==> config.mk <==
export PLATFORM = asap7
export DESIGN_NAME = uart_baud_timer
export DESIGN_NICKNAME = d
export VERILOG_FILES = /design/src/rtl/uart_baud_timer.sv
export SDC_FILE = /design/constraint.sdc
export NUM_CORES = 1
export LEC_CHECK = 0
export ABC_AREA = 1
export BUFFER_PORTS_ARGS = -buffer_cell BUFx4_ASAP7_75t_R
export CORE_ASPECT_RATIO = 1.1
export CORE_MARGIN = 2
export CORE_UTILIZATION = 50
export CORNER = WC
export CTS_CLUSTER_SIZE = 8
export DETAILED_ROUTE_END_ITERATION = 10
export GPL_ROUTABILITY_DRIVEN = 0
export MAX_ROUTING_LAYER = M5
export PLACE_DENSITY = 0.82
export RECOVER_POWER = 25
export SYNTH_ARGS = -nofsm -noshare
export SYNTH_HDL_FRONTEND = slang
export SYNTH_SLANG_ARGS = --single-unit
export TNS_END_PERCENT = 10
==> constraint.sdc <==
# times in ps, capacitances in fF
create_clock -name clk -period 620 [get_ports clk]
set_clock_uncertainty 20 [all_clocks]
set_input_delay 93 -clock clk [delete_from_list [all_inputs] [get_ports clk]]
set_output_delay 93 -clock clk [all_outputs]
set_load 5 [all_outputs]
==> src/rtl/uart_baud_timer.sv <==
// Baud/bit timing for the 16550 UART: hands the divisor to the shift-and-add multiplier, captures the
// bit period, then free-runs baudout and bit-boundary counters. Mid-bit strobe: UART_BAUD_TIMER_HALF_TICK_EN.
module uart_baud_timer #(
  parameter int unsigned DIVISOR_WIDTH    = 16,
  parameter int unsigned OVERSAMPLE_WIDTH = 8,
  parameter int unsigned OVERSAMPLE       = 16,
  localparam int unsigned PERIOD_WIDTH    = DIVISOR_WIDTH + OVERSAMPLE_WIDTH
) (
  input  logic                        clk,
  input  logic                        rst,
  input  logic [DIVISOR_WIDTH-1:0]    divisor,
  input  logic                        divisor_wr,
  input  logic                        sync,
  output logic [DIVISOR_WIDTH-1:0]    mult_multiplicand,
  output logic [OVERSAMPLE_WIDTH-1:0] mult_multiplier,
  output logic                        mult_start,
  input  logic                        mult_busy,
  input  logic [PERIOD_WIDTH-1:0]     mult_product,
  output logic [PERIOD_WIDTH-1:0]     period,
  output logic                        ready,
  output logic                        baudout,
  output logic                        bit_tick,
  output logic                        half_tick
);

  typedef enum logic [2:0] {StIdle, StReq, StWaitHi, StWaitLo, StRun} state_e;

  state_e                   state_q, state_d;
  logic [DIVISOR_WIDTH-1:0] div_q, div_d;
  logic                     pend_q, pend_d;
  logic [PERIOD_WIDTH-1:0]  period_q, period_d;
  logic [DIVISOR_WIDTH-1:0] div_cnt_q, div_cnt_d;
  logic [PERIOD_WIDTH-1:0]  bit_cnt_q, bit_cnt_d;

  logic wr_nz, wr_z, baud_hit, bit_hit, tick_en;

  assign div_d    = divisor_wr ? divisor : div_q;
  assign wr_nz    = divisor_wr && (divisor != '0);
  assign wr_z     = divisor_wr && (divisor == '0);
  assign baud_hit = (div_cnt_q == div_q - DIVISOR_WIDTH'(1));
  assign bit_hit  = (bit_cnt_q == period_q - PERIOD_WIDTH'(1));

  always_ff @(posedge clk or posedge rst) begin
    if (rst) begin
      state_q   <= StIdle;
      div_q     <= '0;
      pend_q    <= 1'b0;
      period_q  <= '0;
      div_cnt_q <= '0;
      bit_cnt_q <= '0;
    end else begin
      state_q   <= state_d;
      div_q     <= div_d;
      pend_q    <= pend_d;
      period_q  <= period_d;
      div_cnt_q <= div_cnt_d;
      bit_cnt_q <= bit_cnt_d;
    end
  end

  always_comb begin
    state_d  = state_q;
    pend_d   = pend_q;
    period_d = period_q;
    unique case (state_q)
      StIdle: begin
        if (wr_nz) state_d = StReq;
      end
      StReq: begin
        // The start pulse has already gone out with the old divisor, so rerun it afterwards.
        if (wr_nz) pend_d = 1'b1;
        state_d = wr_z ? StIdle : StWaitHi;
      end
      StWaitHi: begin
        if (divisor_wr) pend_d = 1'b1;
        if (mult_busy) state_d = StWaitLo;
      end
      StWaitLo: begin
        if (divisor_wr) pend_d = 1'b1;
        if (!mult_busy) begin
          period_d = mult_product;
          if (pend_q || divisor_wr) begin
            pend_d  = 1'b0;
            state_d = (div_d == '0) ? StIdle : StReq;
          end else begin
            state_d = StRun;
          end
        end
      end
      StRun: begin
        if (divisor_wr) state_d = wr_z ? StIdle : StReq;
      end
      default: state_d = StIdle;
    endcase
  end

  // Counters sit at phase 0 outside RUN so the first RUN cycle starts aligned.
  always_comb begin
    div_cnt_d = '0;
    bit_cnt_d = '0;
    if (state_q == StRun && !divisor_wr && !sync) begin
      div_cnt_d = baud_hit ? '0 : div_cnt_q + DIVISOR_WIDTH'(1);
      bit_cnt_d = bit_hit ? '0 : bit_cnt_q + PERIOD_WIDTH'(1);
    end
  end

  always_comb begin
    mult_start = (state_q == StReq);
    ready      = (state_q == StRun);
    tick_en    = (state_q == StRun) && !(sync && !divisor_wr);
    baudout    = tick_en && baud_hit;
    bit_tick   = tick_en && bit_hit;
`ifdef UART_BAUD_TIMER_HALF_TICK_EN
    if (period_q == PERIOD_WIDTH'(1)) begin
      half_tick = tick_en && bit_hit;
    end else begin
      half_tick = tick_en && (bit_cnt_q == (period_q >> 1) - PERIOD_WIDTH'(1));
    end
`else
    half_tick  = 1'b0;
`endif
  end

  assign mult_multiplicand = div_q;
  assign mult_multiplier   = OVERSAMPLE_WIDTH'(OVERSAMPLE);
  assign period            = period_q;

endmodule
==> reports/qor.yml, run 1 <==
total_power_uw: 614
grt.m3_usage_pct: 18.1
power.switching_uw: 289
crit_chain: "NAND2x2 > NOR2x2 > NAND2x2 > NOR2x2 > XOR2x2 > XOR2x2 > NAND2x1 > NOR2x1 > NAND3x1 > NOR3x1 > BUFx6f"
layout.cells.non_filler: 1116
vias_per_cell: 6.31
rows: 54
synth_common_cells: "INVx1, NAND2x1, NOR2x1"
report.final.slew_viol_count: 46
synth_cell_types: 32
synthCells: 773
gr-max-usage-layer: "M3"
synth-async-reset-ratio_pct: 100
synth_area_leaders: "DFFASRHQNx1, XOR2x2, NAND2x1, NOR2x1, INVx1"
p_sw_share_pct: 47.1
cts_tree: "built"
clock_sinks: 84
grt_pass1_wl_um: 3300
fp.dieH_um: 18.8
dieArea_sq_um: 327
final_core_util_pct: 61.9
start_util_pct: 51.0
fin_nets: 1049
power_frac_comb_pct: 64.4
worstSetupStartpoint: "period[0]"
clk_path_buf_depth: 2
synth-main-ff-cell: "DFFASRHQNx1"
route.detailed.drc: 0
port_buffers: 88
totalWireLength_um: 2080
ys_seq_area_share_pct: 32.1
power.density_mw_per_mm2: 5100
die_w_um: 17.4
gr-total-overflow: 0
dp_cells: 1086
grt_use_m2_pct: 15.4
setup_viol: 2
num_vias: 7043
fp.coreArea_sq_um: 194
ioPinCount: 98
clock_latency_ps: 95
num_antenna_cells: 0
yosys_warnings: 1
min_path_type: "primary input to register"
synth_area_leader_cell: "DFFASRHQNx1"
avgRoutedWirePerCell_um: 1.86
pwr-share-seq_pct: 23.7
max_slew_margin_pct: -95.9
cpPeakStageDelay_ps: 122
htreeDepth: 3
p_clk_share_pct: 11.9
drt-initial-drc-count: 105
failed_checks: "max-slew violations, negative setup slack"
dpl_cell_area_sq_um: 117
whs_path_depth: 3
internal_power_uw: 323
dpl.hpwl_um: 1750
finalCritPeriodShare_pct: 113
synthToLayoutAreaGrowth_pct: 21.3
grt_pass1_vias: 6734
synth_seq_cells: 84
tightest_slew_ps: 627
arrival_ps: 589
min_from: "mult_product[20]"
grt_max_degree: 46
clock.fmax_ghz: 1.42
p_leak_uw: 1.18
synth.most_common_cell: "INVx1"
ant_nets: 0
grt_usage_pct: 10.3
clk_pin_slew_ps: 41
crit_type: "register to output pin"
start_kind: "register"
period_minus_slack_ps: 702
cts_hold_buf: 0
status: "finished with violations"
crit_slowest_cell: "DFFASRHQNx1"
syn_area_per_cell_sq_um: 0.128
n_fill_cell: 1012
root_buffer: "BUFx4"
drv_cap: 0
cp.required_ps: 507
finalHoldViolCount: 0
synth_area_sq_um: 99.3
cp_max_fo: 4
first_pass_iters: 3
end_kind: "output pin"
setup_ws_ps: -81.9
final_area_sq_um: 120
drive_gt1_share_pct: 32.1
rsz0062_at_grt: "true"
r2r_slack_ps: 9
netlist.area_leader.share_pct: 32.1
cts_buffers: 9
ir_drop_mv: 1.39
reg2reg_depth: 14
regToRegStartpoint: "period[0]"
use_m4_pct: 2.18
[worst paths after layout]
kind                                        end
setup / recovery                       bit_tick
hold / removal                       period[20]
setup reg to reg                   bit_cnt_q[7]
hold reg to reg            mult_multiplicand[9]
max in group asynchronous          bit_cnt_q[9]
min in group asynchronous             period[5]
[stage by stage]
stage          TNS [ps]  worst slack, ps  hold WS (ps)
2_1_floorplan      -340            -19.2          83.9
3_3_place_gp          0             12.0          88.9
3_5_place_dp          0             1.54          89.2
4_1_cts            -149            -80.5          30.1
5_1_grt            -290             -106          26.8
6_report           -149            -81.9          32.5
[area by class of cell]
type / instances / area [sq um] / area share [%]
Multi-Input combinational cell: 529 / 59.3 / 49.2
Sequential cell: 84 / 31.8 / 26.4
Clock buffer: 10 / 1.12 / 0.932
Inverter: 127 / 5.60 / 4.65
Tie cell: 93 / 4.07 / 3.38
Clock inverter: 5 / 0.437 / 0.363
Timing Repair Buffer: 160 / 14.9 / 12.4
Tap cell: 108 / 3.15 / 2.62
[power groups by stage]
stage / combinational, uW / clock, uW / sequential [uW]
finish: 395 / 73.2 / 145
floorplan: 294 / 0 / 150
CTS: 395 / 73.9 / 145
global placement: 387 / 0 / 148
global route: 415 / 77.5 / 147
detailed placement: 390 / 0 / 149
[timing repair]
item,in CTS,in global routing
setup buffers,10,5
endpoints found under the setup margin,2,26
pin swaps,13,13
resized for setup,9,12
[per-layer routing]
| layer | vias to the layer above | wire length [um] |
|---|---|---|
| M4 | 75 | 182 |
| M5 | 0 | 87 |
| M7 | - | 0 |
| M3 | 366 | 1130 |
| M1 | 2765 | - |
| M2 | 3837 | 676 |
| M6 | 0 | 0 |
[flip-flops by register name (all words and copies together) (netlist names)]
signal and cells:
bit_cnt_q 24, period 24, div_cnt_q 16, mult_multiplicand 16, state_q 3, pend_q 1
[logic make-up after synthesis]
family,after synthesis,synth area share [%]
buffers and inverters,158,8.33
other,2,0.0881
XOR/XNOR,76,12.3
AO/OA/AOI/OAI,107,11.4
AND/OR/NAND/NOR,346,35.8
flip-flops,84,32.1
[cells in the final DEF (no fill, tap or decap), types with 18 or more instances in the layout]
master / count
NOR2x2: 25
BUFx4: 95
DFFASRHQNx1: 84
INVx1: 124
XOR2x2: 57
NAND3x1: 27
TIEHIx1: 85
NOR3x1: 20
AND3x1: 35
OA21x2: 20
BUFx2: 55
NOR2x1: 91
OAI21x1: 36
AO21x1: 33
NAND2x1: 101
XNOR2x2: 18
[critical path: cells and delay by family (launching register included)]
kind,cells,cell delay (ps)
DFF,1,122
and+or+nand+nor,8,220
xor gates and xnor gates,2,109
buffers and inverters,1,39
Note: power is estimated with default switching activity, not from simulation.
==> inputs of run 2 (changes only) <==
ABC_AREA = not set   (was 1)
PLACE_DENSITY = 0.83   (was 0.82)
SLEW_MARGIN = 20   (was not set)
==> run 2 against run 1 <==
Against the previous run: the flow still finishes with violations (max-slew violations, negative setup slack); largest power group unchanged; critical path depth is 3 lower; highest routed layer unchanged; critical path type unchanged; die area is 16% lower; core utilization is 3.0 points higher.
==> reports/qor.yml, run 2 <==
route.detailed.drc: 0
clk_pin_slew_ps: 36
seqCellArea_sq_um: 31.8
setup_viol: 26
drt-initial-drc-count: 129
r2r_slack_ps: -29
end_kind: "output pin"
synth_seq_cells: 84
period_minus_slack_ps: 739
num_antenna_cells: 0
ioPinCount: 98
synth_cell_types: 44
synth_area_leader_cell: "DFFASRHQNx1"
synthToLayoutAreaGrowth_pct: 26.4
setup_ws_ps: -119
fin_nets: 835
yosys_warnings: 1
avgRoutedWirePerCell_um: 1.93
synthCells: 557
failed_checks: "max-slew violations, negative setup slack"
rsz0062_at_grt: "true"
clock.fmax_ghz: 1.35
finalHoldViolCount: 0
htreeDepth: 3
arrival_ps: 626
drv_cap: 0
p_sw_share_pct: 39.2
holdWs_ps: 20.6
totalWireLength_um: 1720
synth-main-ff-cell: "DFFASRHQNx1"
gr-total-overflow: 0
status: "finished with violations"
cp.required_ps: 507
dpl_cell_area_sq_um: 98.4
die_w_um: 16.0
clock_sinks: 84
layout_common_cells: "BUFx4, TIEHIx1, DFFASRHQNx1"
tightest_slew_ps: 616
grt_pass1_wl_um: 2760
rows: 48
clk_path_buf_depth: 2
syn_area_per_cell_sq_um: 0.143
reg2reg_depth: 10
multi_input_area_sq_um: 42.2
layout_commonest_cell: "BUFx4"
grt_usage_pct: 9.85
first_pass_iters: 3
dieArea_sq_um: 276
n_fill_cell: 738
start_kind: "register"
finalCritPeriodShare_pct: 119
fin_tns_setup_ps: -701
ant_nets: 0
regToRegStartpoint: "period[2]"
rr_endpoint: "bit_cnt_q[10]"
p_clk_share_pct: 15.0
grt_max_degree: 48
power_frac_comb_pct: 55.1
clock_latency_ps: 94
netlist.area_leader.share_pct: 40.1
report.final.slew_viol_count: 48
synth.most_common_cell: "DFFASRHQNx1"
cts_tree: "built"
drive_gt1_share_pct: 42.4
pwr-share-seq_pct: 29.9
synth_common_cells: "DFFASRHQNx1, INVx1, AND3x1"
synth_area_leaders: "DFFASRHQNx1, XOR2x2, XNOR2x2, AND3x1, NAND2x1"
power.switching_uw: 190
min_path_type: "primary input to register"
p_leak_uw: 1.08
vias_per_cell: 6.74
grt_pass1_vias: 5731
final_core_util_pct: 64.9
cp_max_fo: 3
port_buffers: 88
fp.dieH_um: 17.2
whs_path_depth: 2
cts_buffers: 9
crit_type: "register to output pin"
num_vias: 5988
min_from: "mult_product[21]"
synth_area_sq_um: 79.4
final_area_sq_um: 100
synth-async-reset-ratio_pct: 100
max_slew_margin_pct: -92.4
ir_drop_mv: 1.57
fp.coreArea_sq_um: 155
power.density_mw_per_mm2: 4830
internal_power_uw: 293
hold_end: "period[21]"
root_buffer: "BUFx4"
ys_seq_area_share_pct: 40.1
start_util_pct: 51.3
dpl.hpwl_um: 1400
## run 2: changes by cell type in the layout (fill, tap and decap cells not counted), moves of 13 or more
| cell | change |
|---|---|
| INVx1 | -66 |
| AND4x2 | +13 |
| OAI21x1 | -21 |
| XOR2x2 | -24 |
| NAND2x1 | -57 |
| NOR2x2 | -22 |
| AND4x1 | +15 |
| NAND3x1 | -25 |
| NOR2x1 | -85 |
| NOR3x1 | -18 |
## run 2: area by class of cell
type / count / share of cell area, %
multi-input combinational: 378 / 42.1
tap: 96 / 2.79
tie: 93 / 4.05
inverter: 58 / 2.53
clock inverter: 1 / 0.0871
sequential: 84 / 31.7
timing repair buffer: 166 / 15.3
clock buffer: 13 / 1.44
## run 2: worst max-delay path, cell delays in order, from the launching register on
cell and delay (ps):
DFFASRHQNx1 96, AND5x2 69, AND4x1 55, AND3x1 43
XNOR2x2 54, OR5x1 72, OR5x1 88, NOR2x2 22
BUFx6f 31
## run 2: repair_timing
action,CTS,global route
pin swaps,7,3
gates resized for setup,7,1
hold buffers,0,0
setup buffers,2,2
endpoints found under the setup margin,26,36
## run 2: per-layer routing
layer | vias to the layer above | global-route usage (%) | wire, um
M7 | - | - | 0
M6 | 0 | - | 0
M5 | 0 | 2.35 | 48
M4 | 44 | 3.28 | 212
M3 | 386 | 15.8 | 878
M2 | 3272 | 15.4 | 582
M1 | 2286 | - | -
## run 2: power by group through the flow
| stage | Sequential (uW) | Clock (uW) | Combinational [uW] |
|---|---|---|---|
| 4_1_cts | 145 | 73.7 | 267 |
| 5_1_grt | 147 | 77.6 | 279 |
| 3_3_place_gp | 146 | 0 | 262 |
| 6_report | 145 | 72.7 | 267 |
| 3_5_place_dp | 147 | 0 | 266 |
| 2_1_floorplan | 157 | 0 | 178 |
## run 2: cells by family after synthesis
| kind of cell | Yosys count | synth area share [%] |
|---|---|---|
| buf+inv | 93 | 6.98 |
| xor+xnor | 64 | 12.9 |
| compound gates | 93 | 12.8 |
| other cells | 2 | 0.110 |
| flops | 84 | 40.1 |
| simple gates | 221 | 27.1 |
## run 2: how the worst max path moves through the flow
stage          startpoint       endpoint  depth (start not counted)
2_1_floorplan   period[4]       bit_tick                          9
3_3_place_gp   period[14]       bit_tick                          8
3_5_place_dp    period[0]  bit_cnt_q[10]                         10
4_1_cts        period[14]       bit_tick                          8
5_1_grt        period[15]       bit_tick                          8
6_report       period[14]       bit_tick                          8
## run 2: through the flow
stage / cells / power, uW / worst slack, ps
2_1_floorplan: 648 / 335 / -70.7
3_3_place_gp: 871 / 409 / -16.1
3_5_place_dp: 871 / 413 / -21.7
4_1_cts: 887 / 486 / -124
5_1_grt: 889 / 503 / -138
6_report: 889 / 485 / -119
==> inputs of run 3 (changes only) <==
CORE_UTILIZATION = 45   (was 50)
PLACE_DENSITY = 0.77   (was 0.83)
TNS_END_PERCENT = 50   (was 10)
==> run 3 against run 2 <==
Against the previous run: the flow finishes with violations (negative setup slack); largest cell class unchanged; final area down 0.12%; count of clock-buffer cells in the layout shrank 3; worst setup slack worse by 5.3 ps.
==> reports/qor.yml, run 3 (synthesis gave the netlist of run 2 again) <==
report.final.slew_viol_count: 0
cts_tree: "built"
holdWs_ps: 15.2
min_path_type: "primary input to register"
p_clk_share_pct: 15.9
period_minus_slack_ps: 744
totalWireLength_um: 1740
route.m4.wl_um: 209
power_frac_comb_pct: 54.6
power.density_mw_per_mm2: 4860
fin_nets: 831
arrival_ps: 631
max_slew_margin_pct: 44.5
wl_m3_um: 880
ant_nets: 0
ir_drop_mv: 1.41
pwr-share-seq_pct: 29.6
p_sw_share_pct: 40.6
internal_power_uw: 288
finalCritPeriodShare_pct: 120
clock_sinks: 84
gr-total-overflow: 0
port_buffers: 88
synthToLayoutAreaGrowth_pct: 26.3
clk_path_buf_depth: 2
p_leak_uw: 1.06
rsz0062_at_grt: "true"
layout_commonest_cell: "BUFx4"
wl_m2_um: 611
drive_gt1_share_pct: 42.2
num_antenna_cells: 0
start_kind: "register"
power.switching_uw: 198
clock.fmax_ghz: 1.34
fp.dieH_um: 17.9
cp.required_ps: 507
grt_usage_pct: 9.34
rows: 51
setup_viol: 26
avgRoutedWirePerCell_um: 1.95
dpl_cell_area_sq_um: 98.2
cp_max_fo: 3
fp.coreArea_sq_um: 173
ioPinCount: 98
finalHoldViolCount: 0
cts_buffers: 9
crit_type: "register to output pin"
die_w_um: 16.7
drt-initial-drc-count: 136
failed_checks: "negative setup slack"
first_pass_iters: 3
clk_pin_slew_ps: 42
start_util_pct: 45.8
layout_common_cells: "BUFx4, TIEHIx1, DFFASRHQNx1"
grt_pass1_wl_um: 2830
r2r_slack_ps: -15
end_kind: "output pin"
tightest_slew_ps: 178
grt_max_degree: 56
fin_tns_setup_ps: -441
vias_per_cell: 6.61
final_area_sq_um: 100
dpl.hpwl_um: 1410
clock_latency_ps: 96
root_buffer: "BUFx4"
status: "finished with violations"
dieArea_sq_um: 299
grt_pass1_vias: 5736
drv_cap: 0
htreeDepth: 3
setup_ws_ps: -124
num_vias: 5906
route.detailed.drc: 0
## run 3: changes by cell type in the layout (fill, tap and decap cells not counted), sizes merged
cell | before | now
BUF | 179 | 172
INV | 59 | 64
## run 3: final timing paths
check                             startpoint             to  depth (start not counted)
max in group asynchronous                rst  bit_cnt_q[21]                          5
worst min-delay path              divisor_wr     state_q[2]                          2
worst max register to register    period[12]   bit_cnt_q[7]                          8
worst min register to register  bit_cnt_q[7]   bit_cnt_q[7]                          2
worst max-delay path              period[12]       bit_tick                          8
min in group asynchronous                rst   bit_cnt_q[1]                          3
## run 3: critical path: stages, from the launching register on
cell and delay [ps]:
DFFASRHQNx1 100, AND5x2 70, AND4x1 54, AND3x1 44, XNOR2x2 54, OR5x1 70, OR5x1 86, NOR2x2 23
BUFx6f 32
## run 3: power by group through the flow
stage / clock, uW / combinational [uW] / sequential, uW
floorplan: 0 / 178 / 157
global placement: 0 / 262 / 146
detailed placement: 0 / 265 / 147
CTS: 79.1 / 266 / 144
global route: 83.2 / 278 / 146
finish: 77.3 / 266 / 144
## run 3: metrics by stage
stage          utilization [%]  power (uW)  setup WS (ps)  std cells
6_report                  57.9         487           -124        893
5_1_grt                   57.9         506           -144        893
4_1_cts                   57.7         489           -131        889
3_5_place_dp              56.7         412          -25.9        873
3_3_place_gp              56.7         408          -17.7        873
2_1_floorplan                -         335          -70.7        648
## run 3: area by class of cell
cell class / count / area, sq um
tie: 93 / 4.07
clock buffer: 10 / 1.12
fill: 880 / 73.0
tap: 102 / 2.97
multi-input combinational: 378 / 42.2
clock inverter: 6 / 0.569
inverter: 58 / 2.54
sequential: 84 / 31.8
timing repair buffer: 162 / 14.9
## run 3: routing by layer
metal	GRT usage [%]	vias to the layer above	part of all wire (%)
M7	-	-	0
M6	-	0	0
M5	1.82	0	2.2
M4	3.22	43	12
M3	14.7	367	51
M2	15.2	3218	35
M1	-	2278	-
## run 3: what timing repair did
item / 4_1_cts / 5_1_grt
endpoints found under the setup margin: 26 / 31
hold buffers: 0 / 1
pin swaps: 8 / 7
setup buffers: 0 / 1
endpoints found under the hold margin: 0 / 12
gates resized for setup: 4 / 2
